$ cat config.mk
export PLATFORM = ihp-sg13g2
export DESIGN_NAME = shift_arbiter
export DESIGN_NICKNAME = d
export VERILOG_FILES = /design/src/rtl/shift_arb_pkg.sv /design/src/rtl/shift64.sv /design/src/rtl/shift_arbiter_slot.sv /design/src/rtl/shift_arbiter.sv
export SDC_FILE = /design/constraint.sdc
export NUM_CORES = 1
export LEC_CHECK = 0
export BUFFER_PORTS_ARGS = -buffer_cell sg13g2_buf_2
export CELL_PAD_IN_SITES_DETAIL_PLACEMENT = 1
export CELL_PAD_IN_SITES_GLOBAL_PLACEMENT = 1
export CORE_MARGIN = 20
export CORE_UTILIZATION = 40
export DETAILED_ROUTE_END_ITERATION = 8
export PLACE_DENSITY_LB_ADDON = 0.05
export SLEW_MARGIN = 20
export SYNTH_ARGS = -nofsm -noshare
export SYNTH_HDL_FRONTEND = slang
export SYNTH_SLANG_ARGS = --single-unit
$ cat constraint.sdc
create_clock -name clk -period 4 [get_ports clk]
set_input_delay 0.8 -clock clk [delete_from_list [all_inputs] [get_ports clk]]
set_output_delay 0.8 -clock clk [all_outputs]
set_load 0.01 [all_outputs]
$ cat src/rtl/shift_arb_pkg.sv
// ============================================================================
// shift_arb_pkg : lane constants, request record and direction type
// Rev 1.0
// ============================================================================
`default_nettype none

package shift_arb_pkg;

   localparam int LANE_W      = 32;
   localparam int AMT_LANE_W  = 5;
   localparam int SHAMT_BUS_W = 12;
   localparam int DATA_W      = 64;
   localparam int AMT_W       = 6;

   typedef enum logic {
      LEFT  = 1'b0,
      RIGHT = 1'b1
   } dir_e;

   typedef struct packed {
      logic              wide;
      dir_e              dir;
      logic              arith;
      logic [AMT_W-1:0]  amt;
      logic [DATA_W-1:0] data;
   } shift_req_t;

endpackage

`default_nettype wire

$ cat src/rtl/shift64.sv
// ============================================================================
// shift64 : combinational 64-bit shifter, unified or dual 32-bit lane mode
// Rev 1.0
// ============================================================================
`default_nettype none

module shift64 (
   input  logic [63:0] in_bus_i,
   input  logic        mode_unified_i,
   input  logic        uni_dir_i,
   input  logic        uni_arith_i,
   input  logic        lo_dir_i,
   input  logic        lo_arith_i,
   input  logic        hi_dir_i,
   input  logic        hi_arith_i,
   input  logic [11:0] shift_amt_i,
   output logic [63:0] out_bus_o
);

   // Split mode: lo amount in [4:0], hi amount in [10:6]; unified uses [5:0].
   logic w_unused_amt;
   assign w_unused_amt = shift_amt_i[11];

   function automatic logic [31:0] lane_shift(logic [31:0] d, logic dir, logic arith,
                                              logic [4:0] n);
      if (!dir)      return d << n;
      else if (arith) return 32'($signed(d) >>> n);
      else           return d >> n;
   endfunction

   function automatic logic [63:0] uni_shift(logic [63:0] d, logic dir, logic arith,
                                             logic [5:0] n);
      if (!dir)      return d << n;
      else if (arith) return 64'($signed(d) >>> n);
      else           return d >> n;
   endfunction

   always_comb begin
      out_bus_o = '0;
      if (mode_unified_i) begin
         out_bus_o = uni_shift(in_bus_i, uni_dir_i, uni_arith_i, shift_amt_i[5:0]);
      end else begin
         out_bus_o[31:0]  = lane_shift(in_bus_i[31:0], lo_dir_i, lo_arith_i, shift_amt_i[4:0]);
         out_bus_o[63:32] = lane_shift(in_bus_i[63:32], hi_dir_i, hi_arith_i, shift_amt_i[10:6]);
      end
   end

endmodule

`default_nettype wire

$ cat src/rtl/shift_arbiter_slot.sv
// ============================================================================
// shift_rsp_slot : one-entry result register with valid/ready handshake
// Rev 1.0
// ============================================================================
`default_nettype none

module shift_rsp_slot #(
   parameter int DW = 64
) (
   input  logic          clk,
   input  logic          rst,
   input  logic          load_i,
   input  logic [DW-1:0] data_i,
   input  logic          ready_i,
   output logic          valid_o,
   output logic [DW-1:0] data_o
);

   logic          valid_q, valid_d;
   logic [DW-1:0] data_q, data_d;

   always_comb begin
      valid_d = valid_q;
      data_d  = data_q;
      if (load_i) begin
         valid_d = 1'b1;
         data_d  = data_i;
      end else if (ready_i) begin
         valid_d = 1'b0;
      end
   end

   always_ff @(posedge clk) begin
      if (rst) begin
         valid_q <= 1'b0;
         data_q  <= '0;
      end else begin
         valid_q <= valid_d;
         data_q  <= data_d;
      end
   end

   assign valid_o = valid_q;
   assign data_o  = data_q;

endmodule

`default_nettype wire

$ cat src/rtl/shift_arbiter.sv
// ============================================================================
// shift_arbiter : shares one shift64 between two requesters, fusing 32-bit ops
// Rev 1.0
// ============================================================================
`default_nettype none

module shift_arbiter
   import shift_arb_pkg::*;
#(
   parameter int DW    = 64,
   parameter int AW    = 6,
   parameter int CNT_W = 16
) (
   input  logic             clk,
   input  logic             rst,
   input  logic             req0_valid_i,
   output logic             req0_ready_o,
   input  logic             req0_wide_i,
   input  logic             req0_dir_i,
   input  logic             req0_arith_i,
   input  logic [AW-1:0]    req0_amt_i,
   input  logic [DW-1:0]    req0_data_i,
   input  logic             req1_valid_i,
   output logic             req1_ready_o,
   input  logic             req1_wide_i,
   input  logic             req1_dir_i,
   input  logic             req1_arith_i,
   input  logic [AW-1:0]    req1_amt_i,
   input  logic [DW-1:0]    req1_data_i,
   output logic             rsp0_valid_o,
   input  logic             rsp0_ready_i,
   output logic [DW-1:0]    rsp0_data_o,
   output logic             rsp1_valid_o,
   input  logic             rsp1_ready_i,
   output logic [DW-1:0]    rsp1_data_o,
   output logic [CNT_W-1:0] issue_cnt_o,
   output logic [CNT_W-1:0] fuse_cnt_o
);

   shift_req_t w_req0, w_req1;
   assign w_req0 = '{wide: req0_wide_i, dir: dir_e'(req0_dir_i), arith: req0_arith_i,
                     amt: req0_amt_i, data: req0_data_i};
   assign w_req1 = '{wide: req1_wide_i, dir: dir_e'(req1_dir_i), arith: req1_arith_i,
                     amt: req1_amt_i, data: req1_data_i};

   logic [1:0]       w_elig, w_grant, w_slot_valid, w_rsp_ready;
   logic             w_fuse;
   logic             rr_q, rr_d;
   logic [CNT_W-1:0] issue_q, issue_d, fuse_q, fuse_d;

   assign w_rsp_ready = {rsp1_ready_i, rsp0_ready_i};
   assign w_elig[0]   = req0_valid_i & (~w_slot_valid[0] | rsp0_ready_i);
   assign w_elig[1]   = req1_valid_i & (~w_slot_valid[1] | rsp1_ready_i);

   // rr_q names the requester that wins a non-fusable conflict.
   assign w_fuse     = ~rst & w_elig[0] & w_elig[1] & ~w_req0.wide & ~w_req1.wide;
   assign w_grant[0] = ~rst & (w_fuse | (w_elig[0] & (~rr_q | ~w_elig[1])));
   assign w_grant[1] = ~rst & (w_fuse | (w_elig[1] & (rr_q | ~w_elig[0])));

   assign req0_ready_o = w_grant[0];
   assign req1_ready_o = w_grant[1];

   logic [63:0]            w_in_bus, w_out_bus;
   logic                   w_unified, w_uni_dir, w_uni_arith;
   logic                   w_lo_dir, w_lo_arith, w_hi_dir, w_hi_arith;
   logic [SHAMT_BUS_W-1:0] w_shamt;

   always_comb begin
      w_in_bus    = '0;
      w_unified   = 1'b0;
      w_uni_dir   = 1'b0;
      w_uni_arith = 1'b0;
      w_lo_dir    = 1'b0;
      w_lo_arith  = 1'b0;
      w_hi_dir    = 1'b0;
      w_hi_arith  = 1'b0;
      w_shamt     = '0;
      if (w_grant[0] & w_req0.wide) begin
         w_unified   = 1'b1;
         w_uni_dir   = (w_req0.dir == RIGHT);
         w_uni_arith = w_req0.arith;
         w_shamt     = {6'b0, w_req0.amt};
         w_in_bus    = w_req0.data;
      end else if (w_grant[1] & w_req1.wide) begin
         w_unified   = 1'b1;
         w_uni_dir   = (w_req1.dir == RIGHT);
         w_uni_arith = w_req1.arith;
         w_shamt     = {6'b0, w_req1.amt};
         w_in_bus    = w_req1.data;
      end else begin
         if (w_grant[0]) begin
            w_lo_dir       = (w_req0.dir == RIGHT);
            w_lo_arith     = w_req0.arith;
            w_shamt[4:0]   = w_req0.amt[AMT_LANE_W-1:0];
            w_in_bus[31:0] = w_req0.data[LANE_W-1:0];
         end
         if (w_grant[1]) begin
            w_hi_dir        = (w_req1.dir == RIGHT);
            w_hi_arith      = w_req1.arith;
            w_shamt[10:6]   = w_req1.amt[AMT_LANE_W-1:0];
            w_in_bus[63:32] = w_req1.data[LANE_W-1:0];
         end
      end
   end

   shift64 u_shift64 (
      .in_bus_i       (w_in_bus),
      .mode_unified_i (w_unified),
      .uni_dir_i      (w_uni_dir),
      .uni_arith_i    (w_uni_arith),
      .lo_dir_i       (w_lo_dir),
      .lo_arith_i     (w_lo_arith),
      .hi_dir_i       (w_hi_dir),
      .hi_arith_i     (w_hi_arith),
      .shift_amt_i    (w_shamt),
      .out_bus_o      (w_out_bus)
   );

   logic [DW-1:0] w_res [2];
   logic [DW-1:0] w_slot_data [2];
   assign w_res[0] = w_req0.wide ? w_out_bus : {32'b0, w_out_bus[31:0]};
   assign w_res[1] = w_req1.wide ? w_out_bus : {32'b0, w_out_bus[63:32]};

   for (genvar g = 0; g < 2; g++) begin : g_slot
      shift_rsp_slot #(.DW(DW)) u_slot (
         .clk     (clk),
         .rst     (rst),
         .load_i  (w_grant[g]),
         .data_i  (w_res[g]),
         .ready_i (w_rsp_ready[g]),
         .valid_o (w_slot_valid[g]),
         .data_o  (w_slot_data[g])
      );
   end

   assign rsp0_valid_o = w_slot_valid[0];
   assign rsp1_valid_o = w_slot_valid[1];
   assign rsp0_data_o  = w_slot_data[0];
   assign rsp1_data_o  = w_slot_data[1];

   always_comb begin
      rr_d    = rr_q;
      issue_d = issue_q;
      fuse_d  = fuse_q;
      if (|w_grant) issue_d = issue_q + CNT_W'(1);
      if (w_fuse)   fuse_d  = fuse_q + CNT_W'(1);
      if (w_grant[0] ^ w_grant[1]) rr_d = w_grant[0];
   end

   always_ff @(posedge clk) begin
      if (rst) begin
         rr_q    <= 1'b0;
         issue_q <= '0;
         fuse_q  <= '0;
      end else begin
         rr_q    <= rr_d;
         issue_q <= issue_d;
         fuse_q  <= fuse_d;
      end
   end

   assign issue_cnt_o = issue_q;
   assign fuse_cnt_o  = fuse_q;

endmodule

`default_nettype wire
### Yosys cells after proc, flatten, opt, wreduce, memory -nomap -nowiden

Index checks and enable logic that the tools add are counted.
Widths: inputs -> output; s select.

* bitwise operators: 27
* shift operators: 9
* reductions and logical operators: 3
* add/subtract/negate cells: 2
* muxes and demuxes: 41

Operators with widths (count)
* $mux 64: 7
* $mux 32: 6
* $shl 32x5->32: 2
* $shl 64x6->64: 1
* $shr 32x5->32: 2
* $shr 64x6->64: 1
* $sshr 32x5->32: 2
* $sshr 64x6->64: 1
* $add 16x1->16 const B: 2
* $mux 1: 23
* $mux 5: 4
* $and 1x1->1: 12
* $mux 11: 1
* $not 1->1: 8
* $or 1x1->1: 6
* $reduce_bool 2->1: 2
* $reduce_or 2->1: 1
* $xor 1x1->1: 1

* input port bits: 152
* register bits: 163
* output and inout bits: 164
* logic and storage cells: 89

### Depth between registers and ports, before layout

Gate-level depths: netlist of the first run.

* word-level depth: 17
* depth in mapped cells: 20
* gate-level depth less buffers: 12

### By module

From an unflattened synthesis of the first run, not the netlist that was laid out.

* cell total of the unflattened synthesis: 3200
* area, all modules: 45550.3 µm²

By module, submodules not included
* shift64: cells each 1996, times used 1, area an instance 26774.9 µm², sequential area each 0.0 µm²
* shift_rsp_slot: cells each 282, times used 2, area an instance 5599.2 µm², sequential area each 3184.3 µm²
* shift_arbiter: cells each 640, times used 1, area an instance 7576.9 µm², sequential area each 1616.6 µm²

### Worst setup path after synthesis of the first run

OpenSTA, ideal clock, no wires.

* path kind: in2reg
* start point: input port rsp0_ready_i
* end point: register g_slot[1].u_slot.data_q[30]
* arrival time: 2.779 ns
* data required time: 3.879 ns
* path buffers: 6
* library setup time: 0.121 ns
* slack: 1.100 ns
* stages on the path: 17
* path through: nand2b_2 > buf_8 > a221oi_1 > buf_8 > nand2_2 > buf_8 > o21ai_1 > buf_8 > buf_8 > buf_4 > mux4_1 > mux2_1 > mux2_1 > a22oi_1 > nand4_1 > a221oi_1 > inv_1

* word-level cells in the longest chain between the ends: 16
* elaborated cells on any way between the ends: 61
* classes of those cells: 9 x shift; 36 x mux; 16 x bitwise

Ends and longest elaborated chain
* start: declaration: RTL line shift_arbiter.sv:31 `input logic rsp0_ready_i,`
* $or 1x1->1 *: RTL line shift_arbiter.sv:52 `assign w_elig[0] = req0_valid_i & (~w_slot_valid[0] | rsp0_ready_i);`
* $and 1x1->1 *: RTL line shift_arbiter.sv:52
* $and 1x1->1 (4 in series): RTL line shift_arbiter.sv:56 `assign w_fuse = ~rst & w_elig[0] & w_elig[1] & ~w_req0.wide & ~w_req1.wide;`
* $or 1x1->1 (on tied branches): RTL line shift_arbiter.sv:57, shift_arbiter.sv:58
* $and 1x1->1 (on tied branches): RTL line shift_arbiter.sv:57, shift_arbiter.sv:58
* $mux 32 (tied with other cells): RTL line shift_arbiter.sv:91 `if (w_grant[0]) begin`
* $mux 64 (tied with other cells): RTL line shift_arbiter.sv:84 `end else if (w_grant[1] & w_req1.wide) begin`
* $mux 64 / $mux 11 (equally long branches): RTL line shift_arbiter.sv:78 `if (w_grant[0] & w_req0.wide) begin`
* $shr 64x6->64 (tied with other cells): RTL line shift64.sv:35 `else return d >> n;`
* $mux 64 / $mux 32 (equally long branches): RTL line shift64.sv:34, shift64.sv:27
* $mux 64 / $mux 32 (equally long branches): RTL line shift64.sv:33, shift64.sv:26
* $mux 64: RTL line shift64.sv:40 `if (mode_unified_i) begin`
* $mux 64: RTL line shift_arbiter.sv:122 `assign w_res[1] = w_req1.wide ? w_out_bus : {32'b0, w_out_bus[63:32]};`
* end signal: assignment: RTL line shift_arbiter_slot.sv:39 `data_q <= data_d;`
* end: declaration: RTL line shift_arbiter_slot.sv:20 `logic [DW-1:0] data_q, data_d;`

Every way passes the cells marked *; elsewhere a longest branch is shown, timed or not.
A chain may end at the register's enable or synchronous reset.

### Final worst setup path of the first run

* start point: input port req0_valid_i
* end point: register g_slot[0].u_slot.data_q[24]

* word-level cells in the longest chain between the ends: 15
* elaborated cells on any way between the ends: 47
* classes of those cells: 6 x shift; 26 x mux; 15 x bitwise

Ends and longest elaborated chain
* start: declaration: RTL line shift_arbiter.sv:16 `input logic req0_valid_i,`
* $and 1x1->1 *: RTL line shift_arbiter.sv:52
* $and 1x1->1 (4 in series): RTL line shift_arbiter.sv:56
* $or 1x1->1 (on tied branches): RTL line shift_arbiter.sv:57, shift_arbiter.sv:58
* $and 1x1->1 (on tied branches): RTL line shift_arbiter.sv:57, shift_arbiter.sv:58
* $mux 32 (tied with other cells): RTL line shift_arbiter.sv:91
* $mux 64 (tied with other cells): RTL line shift_arbiter.sv:84
* $mux 64 / $mux 11 (equally long branches): RTL line shift_arbiter.sv:78
* $shr 64x6->64 (tied with other cells): RTL line shift64.sv:35
* $mux 64 / $mux 32 (equally long branches): RTL line shift64.sv:34, shift64.sv:27
* $mux 64 / $mux 32 (equally long branches): RTL line shift64.sv:33, shift64.sv:26
* $mux 64: RTL line shift64.sv:40
* $mux 64: RTL line shift_arbiter.sv:121 `assign w_res[0] = w_req0.wide ? w_out_bus : {32'b0, w_out_bus[31:0]};`
* end signal: assignment: RTL line shift_arbiter_slot.sv:39
* end: declaration: RTL line shift_arbiter_slot.sv:20

Marked as above.

==> results by group, run 1 <==
Outcome
  – Status: finished with violations
  – Failing checks: fanout limit

Logic synthesis
  – Yosys cell types: 42
  – Synth Instances: 3,442
  – Synthesized flop and latch total: 163
  – Sequential area share after synthesis: 16.0%
  – Avg Cell Area, Syn: between 10 and 15 um2
  – Syn. warnings: 1
  – Synth Flop Type: dfrbpq_1
  – Mapped cell area: 49,800 um2

Floorplan
  – Die height: 393 um
  – Ports: between 300 and 400
  – Die Wd: just under 400 um
  – Core footprint: 123,000 um2
  – Starting density of the core: 40.6%
  – Row cnt: a little over 90
  – N_taps: 0
  – Die Area: 154,000 um2

Clocking
  – Worst-path clk slew: 0.02 ns
  – CTS Buf Count: 49
  – Clock sink total: between 150 and 200
  – Worst-Skew Late Latency: ~0.34 ns
  – CTS tree: built
  – Clock Tree Root: buf_16
  – Post-CTS Hold Buffers: 0
  – PostCTS Resize Cnt: 0
  – H-tree Lvls: 5
  – Setup bufs post-CTS: 0
  – Max clock buf depth: 3

Placement
  – Worst slack at placement: -0.0221 ns
  – Detailed-placement wirelength estimate: 188 mm
  – GPL Wtd Cong: roughly 0.63
  – IO buf count: 315
  – DP Area: 52,900 um2

Worst setup path
  – Critical Path Start Type: primary input
  – Arr. time, crit path: 3.99 ns
  – CP endpoint kind: register
  – Critical Path Fanout Max: 8
  – Crit Path Class: in2reg
  – Critical Path RT: 4.21 ns

Detailed routing
  – Final wirelength: 217 mm
  – DRT antenna net count: 0
  – Via count: 32.3k
  – Metal4 WL post-DR: between 20 and 25 mm
  – Pre-antenna DRT Iters: 6
  – WL/cell: between 50 and 60 um
  – Wl on Metal2: between 80 and 90 mm
  – Routed Metal3 length: 104 mm
  – Iter 0 DRT Violations: between 3k and 4k
  – Average vias per placed instance: 7.80
  – DRC: 0

STA
  – Setup TNS: 0 ns
  – Final Hold Viols: 0
  – Final worst slack: 0.220 ns
  – Max Fclk: 265 MHz
  – Worst clock skew: 0.0490 ns
  – Max-fanout violation count: 1
  – Slew margin rel.: 74.6%
  – Slew @ Worst Pin: 0.638 ns
  – Post-route minimum period: roughly 3.8 ns
  – Crit share post-route: between 90% and 100%
  – Setup violators final: 0
  – Final slew viol count: 0
  – RSZ-0062 raised after global routing: false

Finish
  – Share of layout cells above drive strength 1: 12.7%
  – Synth-to-Final Area Change: 10.6%
  – Final nets: 4,287
  – Number of antenna repair diodes: 0
  – Fin area: 55,100 um2

Global route
  – Largest net degree at the start of global routing: 17
  – Initial antenna violation count: 0
  – Global-route wire length before repair: between 200 and 300 mm
  – Overflow after GRT: 0
  – Vias in the first global route: 32.2k
  – All-Layer GR Usage: between 10% and 20%

Run
  – Max cap viols: 0

Min path
  – Hold Crit Class: reg2reg

Power
  – Leak Pwr: 4.15 uW
  – Max VDD drop: 6.77 mV
  – Pwr dens: 136 nW/um2
==> cell usage in the layout, fill, tap and decap left out, drive strengths merged <==
| master | count |
|---|---|
| and3 | 16 |
| xor2 | 17 |
| nand2b | 48 |
| and2 | 157 |
| a21oi | 234 |
| nor2 | 257 |
| nand2 | 386 |
| and4 | 27 |
| nand3b | 13 |
| mux4 | 262 |
| nand4 | 20 |
| tiehi | 163 |
| a221oi | 105 |
| a22oi | 180 |
| nor3 | 71 |
| nor4 | 37 |
| o21ai | 294 |
| or4 | 3 |
| inv | 68 |
| mux2 | 246 |
| a21o | 55 |
| xnor2 | 14 |
| dfrbpq | 163 |
| nor2b | 29 |
| or3 | 13 |
| buf | 1099 |
| or2 | 23 |
| nand3 | 136 |
==> power by group <==
part | switching, uW | total, uW | internal [uW]
Combinational | 1640 | 2650 | 1020
Sequential | 46.3 | 2370 | 2320
Clock | 688 | 2470 | 1780
==> final cells by class <==
type | count | area [um2]
clock inverters | 3 | 16.3
multi-input cells | 2643 | 34500
clock buffers | 49 | 2220
fillers | 8822 | 67600
repair buffers | 1050 | 8880
flip-flops and latches | 163 | 7990
inverters | 65 | 356
tie cells | 163 | 1180
==> synth_stat cells, types with 138 or more instances <==
master | n | area share (%)
a21oi_1 | 231 | 4.2
a22oi_1 | 180 | 3.9
and2_1 | 156 | 2.8
buf_1 | 163 | 2.4
buf_2 | 180 | 3.3
buf_4 | 138 | 4.0
dfrbpq_1 | 163 | 16
mux2_1 | 246 | 9.0
mux4_1 | 262 | 20
nand2_1 | 379 | 5.5
nor2_1 | 255 | 3.7
o21ai_1 | 294 | 5.4
==> flip-flops by register name, indices dropped and copies added (netlist names) <==
| register | count |
|---|---|
| issue_cnt_o | 16 |
| g_slot.u_slot.data_o | 128 |
| rr_q | 1 |
| g_slot.u_slot.valid_o | 2 |
| fuse_cnt_o | 16 |
==> stage by stage <==
step	utilization, %	hold slack (ns)	total power, uW	cells
2_1_floorplan	-	0.285	4060	3604
3_3_place_gp	43.1	0.270	4900	4084
3_5_place_dp	43.1	0.275	4930	4084
4_1_cts	44.9	0.281	7420	4136
5_1_grt	44.9	0.293	7740	4136
6_report	44.9	0.276	7490	4136
==> final timing paths <==
| check | start | to | slack, ns | depth (start not counted) |
|---|---|---|---|---|
| max reg2reg | rr_q | g_slot[0].u_slot.data_o[24] | 0.62 | 15 |
| max | req0_valid_i | g_slot[0].u_slot.data_o[24] | 0.22 | 18 |
| min | g_slot[0].u_slot.data_o[54] | g_slot[0].u_slot.data_o[54] | 0.28 | 2 |
| min reg2reg | g_slot[0].u_slot.data_o[54] | g_slot[0].u_slot.data_o[54] | 0.28 | 2 |
==> logic make-up (layout without fill, tap and decap cells) <==
kind of cell	count (synthesis)	after routing	share of synthesized area, %
and+or+nand+nor	1236	1236	21.2
AOI/OAI and AO/OA	868	868	18.0
buffers and inverters	635	1167	14.8
other	1	163	0.0146
DFF	163	163	16.0
muxes	508	508	29.0
xor gates and xnor gates	31	31	0.903
==> worst max-delay path, stage by stage <==
cell      delay [ns]
buf_2           0.11
nor2b_2         0.15
a221oi_1        0.11
buf_4           0.15
buf_8           0.10
buf_1           0.12
buf_1           0.15
a22oi_1         0.40
buf_1           0.18
mux2_1          0.12
nor2_1          0.05
or4_1           0.30
mux4_1          0.28
buf_1           0.17
a22oi_1         0.13
o21ai_1         0.20
o21ai_1         0.35
nand2_1         0.10
==> metal layers <==
| metal | global-route usage [%] | share of wire, % |
|---|---|---|
| Metal5 | 0.127 | 0.68 |
| Metal4 | 3.18 | 10 |
| Metal3 | 30.5 | 48 |
| Metal2 | 37.6 | 41 |
Power figures use the tool's default switching activity.
==> inputs of run 2 (changes only) <==
ABC_AREA = 1   (was unset)
CELL_PAD_IN_SITES_DETAIL_PLACEMENT = 0   (was 1)
CELL_PAD_IN_SITES_GLOBAL_PLACEMENT = 2   (was 1)
CORE_UTILIZATION = 39   (was 40)
==> run 2 against run 1 <==
  * The flow still finishes with violations (fanout limit)
  * Register-to-register slack better by 0.06 ns
  * Cell area down 10%
  * Non-clock buffer count down 68
  * Sequential power about the same
  * Combinational power down 9.8%
  * Via count down 2.3%
  * Critical path type unchanged
  * Critical endpoint is now g_slot[0].u_slot.data_o[39]
  * Largest power group is now clock
==> results by group, run 2 <==
Floorplan
  – Ports: 316 (unchanged)
  – Starting density of the core: 39.6% (-1.0 points)
  – Die Wd: 370 um (-5.9%)
  – N_taps: 0 (unchanged)
  – Row cnt: 86 (-6.5%)
  – Core footprint: 107,000 um2 (-13%)
  – Die height: 370 um (-5.9%)
  – Die Area: 137,000 um2 (-12%)

Power
  – P_int: 4840 uW (-5.4%)
  – Max VDD drop: 6.37 mV (-5.9%)
  – Clock power share: 34.0% (+1.0 points)
  – Sequential power share: 32.8% (+1.2 points)
  – Switching fraction of total power: 32.6% (+0.97 points)
  – Pwr dens: 145 nW/um2 (+7.0%)
  – Comb pwr share: 33.2% (-2.2 points)
  – NetSw: 2340 uW (-1.2%)
  – Leak Pwr: 3.75 uW (-9.7%)

Logic synthesis
  – Synth Flop Type: dfrbpq_1
  – Synth area leader: nand2_1
  – Area contributors post-synth: nand2_1 (19%), dfrbpq_1 (19%), nand3_1 (12%)
  – Synth Instances: 3,997 (+16%)
  – Synth top cells by count: nand2_1 (1,101), nand3_1 (540), a21oi_1 (371)
  – Synthesized flop and latch total: 163 (unchanged)
  – Sequential area share after synthesis: 18.8% (+2.8 points)
  – Yosys top cell area share: 18.8% (-1.2 points)
  – Avg Cell Area, Syn: 10.6 um2 (-27%)
  – Most numerous cell in the Yosys netlist: nand2_1
  – Yosys cell types: 38 (-9.5%)
  – Syn. warnings: 1 (unchanged)
  – Mapped cell area: 42,400 um2 (-15%)

Finish
  – Number of non-filler instances in the completed layout: 4,831 (+17%)
  – Most frequent cells in the layout: nand2_1 (1,101), nand3_1 (540), buf_1 (528)
  – Share of layout cells above drive strength 1: 14.6% (+1.9 points)
  – Filler cells: 7,281 (-17%)
  – Synth-to-Final Area Change: 16.5%
  – Largest register FFs: 128 (unchanged)
  – Number of antenna repair diodes: 0 (unchanged)
  – Commonest non-fill, non-tap cell in the layout: nand2_1
  – Final nets: 4,982 (+16%)

Run
  – Max cap viols: 0 (unchanged)

Global route
  – Global-route wire length before repair: 249 mm (-16%)
  – Largest net degree at the start of global routing: 17 (unchanged)
  – Overflow after GRT: 0 (unchanged)
  – Initial antenna violation count: 1 (+1)
  – All-Layer GR Usage: 16.6% (-1.1 points)
  – Vias in the first global route: 30.0k (-6.8%)

Outcome
  – Failing checks: fanout limit
  – Status: finished with violations

Clocking
  – Worst-Skew Late Latency: 0.30 ns (-0.04 ns)
  – Post-CTS Hold Buffers: 0 (unchanged)
  – Clock Tree Root: buf_16
  – Worst-path clk slew: 0.02 ns (about the same)
  – CTS tree: built
  – H-tree Lvls: 5 (unchanged)
  – CTS Buf Count: 49 (unchanged)
  – Clock sink total: 163 (unchanged)
  – Max clock buf depth: 3 (unchanged)

Placement
  – Detailed-placement wirelength estimate: 157 mm (-17%)
  – IO buf count: 315 (unchanged)
  – Placed instance count: 4,777 (+17%)
  – GPL Wtd Cong: 0.602 (-4.4%)
  – Worst slack at placement: -0.157 ns (-0.135 ns)

STA
  – Final slew viol count: 0 (unchanged)
  – Post-route minimum period: 3.86 ns (+0.0790 ns)
  – Max Fclk: 259 MHz (-2.0%)
  – Worst clock skew: 0.0255 ns (-0.0235 ns)
  – Final worst slack: 0.141 ns (-0.0790 ns)
  – Final Hold Viols: 0 (unchanged)
  – Slew @ Worst Pin: 0.563 ns (-0.0746 ns)
  – Setup violators final: 0 (unchanged)
  – Crit share post-route: 96.5% (+2.0 points)
  – Slew margin rel.: 77.5% (+3.0 points)
  – Max-fanout violation count: 1 (unchanged)
  – RSZ-0062 raised after global routing: false

Detailed routing
  – Average vias per placed instance: 6.53 (-16%)
  – DRC: 0 (unchanged)
  – Pre-antenna DRT Iters: 8 (+2)
  – Via count: 31.5k (-2.3%)
  – WL/cell: 37.1 um (-29%)
  – DRT antenna net count: 0 (unchanged)
  – Final wirelength: 179 mm (-18%)
  – Iter 0 DRT Violations: 2,805 (-15%)

Min path
  – Hold_sp: g_slot[1].u_slot.data_o[39]
  – Worst hold stages: 2 (unchanged)
  – Hold Crit Class: reg2reg
  – Hold EP: g_slot[1].u_slot.data_o[39]

Worst setup path
  – CP endpoint kind: register
  – Critical Path RT: 4.17 ns (-0.04 ns)
  – Arr. time, crit path: 4.03 ns (+0.04 ns)
  – Critical Path Fanout Max: 8 (unchanged)
  – Crit Path Class: in2reg
  – Crit Reg-Reg Endpoint: g_slot[0].u_slot.data_o[39]
  – FF-to-FF path depth: 23 (+8)
  – Critical Path Start Type: primary input
  – Reg-to-reg startpoint: g_slot[1].u_slot.valid_o
  – Worst R2R Setup Slack: 0.68 ns (+0.06 ns)
[run 2: per-stage QoR]
| step | cell area [um2] | setup TNS [ns] | util (%) | hold slack [ns] | power [uW] |
|---|---|---|---|---|---|
| after floorplan | 43600 | 0 | - | 0.291 | 3740 |
| after global placement | 47100 | -1.04 | 44.0 | 0.294 | 4690 |
| after detailed placement | 47100 | -2.44 | 44.0 | 0.296 | 4680 |
| after CTS | 49400 | 0 | 46.1 | 0.304 | 7140 |
| after global routing | 49400 | 0 | 46.1 | 0.323 | 7470 |
| final | 49400 | 0 | 46.1 | 0.303 | 7190 |
[run 2: logic make-up after synthesis]
group	count (synthesis)	synth area share [%]
AOI/OAI and AO/OA	840	19.0
buffers and inverters	557	14.6
DFF	163	18.8
muxes	21	0.899
other	1	0.0171
and+or+nand+nor	2415	46.7
[run 2: worst max path at each step]
stage                      startpoint                     endpoint  slack [ns]  cells after the start
after floorplan           req0_wide_i  g_slot[1].u_slot.data_o[53]        1.03                     27
after global placement            rst  g_slot[0].u_slot.data_o[40]       -0.09                     24
after detailed placement          rst  g_slot[0].u_slot.data_o[39]       -0.16                     26
after CTS                         rst  g_slot[0].u_slot.data_o[39]        0.22                     26
after global routing              rst  g_slot[0].u_slot.data_o[59]       0.006                     22
final                             rst  g_slot[0].u_slot.data_o[39]        0.14                     27
[run 2: critical path: stages]
cell and delay [ns]:
buf_2 0.15, nor2_2 0.09, nand2_2 0.12, nor2_2 0.09, nand2_2 0.07, nand2_2 0.07
nand2_2 0.12, nor2_2 0.17, buf_1 0.12, a21oi_2 0.16, buf_4 0.15, buf_1 0.15
nand2_1 0.13, nand2_1 0.20, nand2_1 0.06, nand2_1 0.07, inv_1 0.05, nand2_1 0.05
o21ai_1 0.10, a21oi_1 0.18, o21ai_1 0.12, a21oi_1 0.06, a21oi_1 0.23, o21ai_1 0.24
buf_1 0.15, nand2_1 0.05, a21oi_1 0.07
[run 2: layout make-up]
class	count	area, um2	share of cell area, %
multi-input cells	3276	28200	57.1
repair buffers	982	8600	17.4
flip-flops and latches	163	7990	16.2
clock buffers	49	2220	4.50
tie cells	163	1180	2.39
inverters	195	1170	2.37
clock inverters	3	16.3	0.0331
[run 2: power by group through the flow]
| stage | clock network (uW) | logic (uW) | registers (uW) |
|---|---|---|---|
| after floorplan | 0 | 1370 | 2370 |
| after global placement | 0 | 2320 | 2370 |
| after detailed placement | 0 | 2310 | 2370 |
| after CTS | 2460 | 2320 | 2360 |
| after global routing | 2540 | 2570 | 2360 |
| final | 2440 | 2390 | 2350 |
[run 2: metal layers]
metal / vias up / wire length, um / global-route usage (%)
Metal1: 14800 / - / -
Metal2: 15000 / 80600 / 38.6
Metal3: 1622 / 82200 / 27.4
Metal4: 61 / 15200 / 1.26
Metal5: - / 1150 / 0.178
[run 2: timing repair]
action,in CTS,in global routing
setup buffers,0,2
resized for setup,0,1
endpoints found under the setup margin,0,8
==> inputs of run 3 (changes only) <==
BUFFER_PORTS_ARGS = -buffer_cell sg13g2_buf_4   (was -buffer_cell sg13g2_buf_2)
CAP_MARGIN = 20   (was unset)
==> run 3 against run 2 <==
  * The flow still finishes with violations (fanout limit)
  * Flip-flop and latch count stayed put
  * Cell area is 8.2% higher
  * Wire length is 1.4% higher
  * First-iteration DRC count is 5.8% lower
  * Sequential share of layout area is 1.2 points lower
  * Sequential power hardly changed
==> results by group, run 3 (same netlist as run 2, synthesis figures left out) <==
Worst setup path
  – FF-to-FF path depth: 22 (-4.3%)
  – Worst R2R Setup Slack: 0.70 ns (+0.02 ns)
  – Reg-to-reg startpoint: g_slot[0].u_slot.valid_o
  – Critical Path RT: 4.17 ns (about the same)
  – Critical Path Fanout Max: 7 (-1)
  – CP endpoint kind: register
  – CP endpoint: g_slot[0].u_slot.data_o[63]
  – CP Depth: 23 (-15%)
  – Critical Path Start Type: primary input
  – CP max-delay cell: nand3_1
  – Crit-path leading delay family: simple AND/OR/NAND/NOR gates
  – Arr. time, crit path: 3.88 ns (-0.15 ns)
  – Crit Reg-Reg Endpoint: g_slot[0].u_slot.data_o[63]
  – CP bufs+invs: 5 (-1)
  – CP startpoint: req1_wide_i
  – CP max stage delay: 0.28 ns (+0.04 ns)
  – Crit Path Class: in2reg
  – Worst-path cell chain: buf_4 > inv_2 > nand2_2 > nor2_2 > nand2_2 > nand2_2 > nand2_2 > nor2_2 > buf_1 > buf_2 > nand2_1 > nand3_1 > nand2_1 > nand2_1 > mux2_1 > o21ai_1 > nand2b_1 > nand2_1 > o21ai_1 > nand3_1 > buf_4 > a22oi_1 > nor2_1

Clocking
  – Post-CTS Hold Buffers: 0 (unchanged)
  – CTS tree: built
  – Worst-Skew Late Latency: 0.30 ns (about the same)
  – CTS Buf Count: 49 (unchanged)
  – H-tree Lvls: 5 (unchanged)
  – Worst-path clk slew: 0.02 ns (about the same)
  – Setup bufs post-CTS: 0 (unchanged)
  – Clock sink total: 163 (unchanged)
  – PostCTS Resize Cnt: 0 (unchanged)
  – Clock Tree Root: buf_16
  – Max clock buf depth: 3 (unchanged)

Global route
  – Overflow after GRT: 0 (unchanged)
  – Vias in the first global route: 31.1k (+3.5%)
  – All-Layer GR Usage: 16.9% (+0.31 points)
  – GR Util Metal2: 39.1% (+0.51 points)
  – Initial antenna violation count: 0 (-1)
  – Largest net degree at the start of global routing: 17 (unchanged)
  – Routing usage on Metal3: 27.6% (+0.12 points)
  – Global-route wire length before repair: 255 mm (+2.4%)
  – Metal4 global-route usage: 1.13% (-0.13 points)
  – GRT busiest layer: Metal2

Outcome
  – Failing checks: fanout limit
  – Status: finished with violations

Placement
  – DP Area: 51,200 um2 (+8.7%)
  – Worst slack at placement: 0.0321 ns (+0.189 ns)
  – GPL Wtd Cong: 0.621 (+3.2%)
  – IO buf count: 315 (unchanged)
  – Detailed-placement wirelength estimate: 160 mm (+1.6%)

STA
  – RSZ-0062 raised after global routing: false
  – Setup violators final: 0 (unchanged)
  – Worst clock skew: 0.0113 ns (-0.0142 ns)
  – Max-fanout violation count: 1 (unchanged)
  – Slew margin rel.: 79.5% (+2.0 points)
  – Setup TNS: 0 ns (unchanged)
  – Max Fclk: 270 MHz (+4.0%)
  – Post-route minimum period: 3.71 ns (-0.150 ns)
  – Final worst slack: 0.291 ns (+0.150 ns)
  – Slew @ Worst Pin: 0.513 ns (-0.0505 ns)
  – Crit share post-route: 92.7% (-3.7 points)
  – Final Hold Viols: 0 (unchanged)
  – Final slew viol count: 0 (unchanged)

Floorplan
  – Die Area: 137,000 um2 (unchanged)
  – Core footprint: 107,000 um2 (unchanged)
  – Ports: 316 (unchanged)
  – Row cnt: 86 (unchanged)
  – Starting density of the core: 39.6% (unchanged)
  – N_taps: 0 (unchanged)
  – Die Wd: 370 um (unchanged)
  – Die height: 370 um (unchanged)

Power
  – Total power draw: 7440 uW (+3.6%)
  – Leak Pwr: 3.59 uW (-4.3%)
  – Max VDD drop: 8.15 mV (+28%)
  – Pwr dens: 139 nW/um2 (-4.3%)

Finish
  – Final nets: 5,229 (+5.0%)
  – Commonest non-fill, non-tap cell in the layout: nand2_1
  – Synth-to-Final Area Change: 26.1%
  – Share of layout cells above drive strength 1: 15.7% (+1.1 points)
  – Largest register FFs: 128 (unchanged)
  – Fin util: 49.9% (+3.8 points)
  – Number of antenna repair diodes: 0 (unchanged)
  – Most frequent cells in the layout: nand2_1 (1,101), buf_1 (684), nand3_1 (540)
  – Fin area: 53,500 um2 (+8.2%)

Run
  – Max cap viols: 0 (unchanged)

Min path
  – Hold_sp: g_slot[0].u_slot.data_o[22]
  – Hold Crit Class: reg2reg

Detailed routing
  – DRC: 0 (unchanged)
  – Final wirelength: 182 mm (+1.4%)
  – Pre-antenna DRT Iters: 5 (-3)
  – WL/cell: 35.8 um (-3.5%)
  – Average vias per placed instance: 6.37 (-2.5%)
  – Via count: 32.3k (+2.5%)
  – DRT antenna net count: 0 (unchanged)
  – Iter 0 DRT Violations: 2,642 (-5.8%)
## run 3: cell count changes in the layout (fill, tap and decap cells not counted), sizes merged
cell,change
buf,+247
## run 3: worst min-delay path by stage
stage                             endpoint  slack (ns)  depth (start not counted)
2_1_floorplan                         rr_q        0.29                          2
3_3_place_gp   g_slot[0].u_slot.data_o[22]        0.30                          2
3_5_place_dp   g_slot[0].u_slot.data_o[22]        0.30                          2
4_1_cts        g_slot[0].u_slot.data_o[22]        0.30                          2
5_1_grt        g_slot[0].u_slot.data_o[22]        0.32                          2
6_report       g_slot[0].u_slot.data_o[22]        0.30                          2
## run 3: area by class of cell
| cell class | instances | area (um2) |
|---|---|---|
| Inverter | 195 | 1170 |
| Tie cell | 163 | 1180 |
| Sequential cell | 163 | 7990 |
| Clock inverter | 3 | 16.3 |
| Clock buffer | 49 | 2220 |
| Multi-Input combinational cell | 3276 | 28200 |
| Fill cell | 7019 | 53600 |
| Timing Repair Buffer | 1229 | 12700 |
## run 3: worst reg2reg max path, stage by stage (launching register included)
cell	delay [ns]
dfrbpq_1	0.19
nand2_1	0.07
nand3_1	0.07
buf_1	0.07
nand2_1	0.04
nand2_2	0.12
nand2_2	0.08
nor2_2	0.07
buf_1	0.17
buf_2	0.17
nand2_1	0.08
nand3_1	0.28
nand2_1	0.15
nand2_1	0.23
mux2_1	0.21
o21ai_1	0.24
nand2b_1	0.13
nand2_1	0.09
o21ai_1	0.24
nand3_1	0.20
buf_4	0.13
a22oi_1	0.09
nor2_1	0.05
## run 3: per-layer routing
metal | part of all wire [%] | vias up | wire length, um
Metal2 | 46 | 15300 | 83200
Metal4 | 7.3 | 109 | 13300
Metal1 | - | 15300 | -
Metal3 | 45 | 1546 | 82100
Metal5 | 1.7 | - | 3050
## run 3: metrics by stage
step / cells / hold WS (ns)
after floorplan: 4159 / 0.291
after global placement: 5025 / 0.296
after detailed placement: 5026 / 0.298
after CTS: 5078 / 0.304
after global routing: 5078 / 0.323
final: 5078 / 0.301
## run 3: power by group
group / total [uW] / switching [uW] / internal, uW
clock network: 2450 / 675 / 1770
logic: 2630 / 1690 / 942
registers: 2360 / 44.9 / 2320
total: 7440 / 2400 / 5030
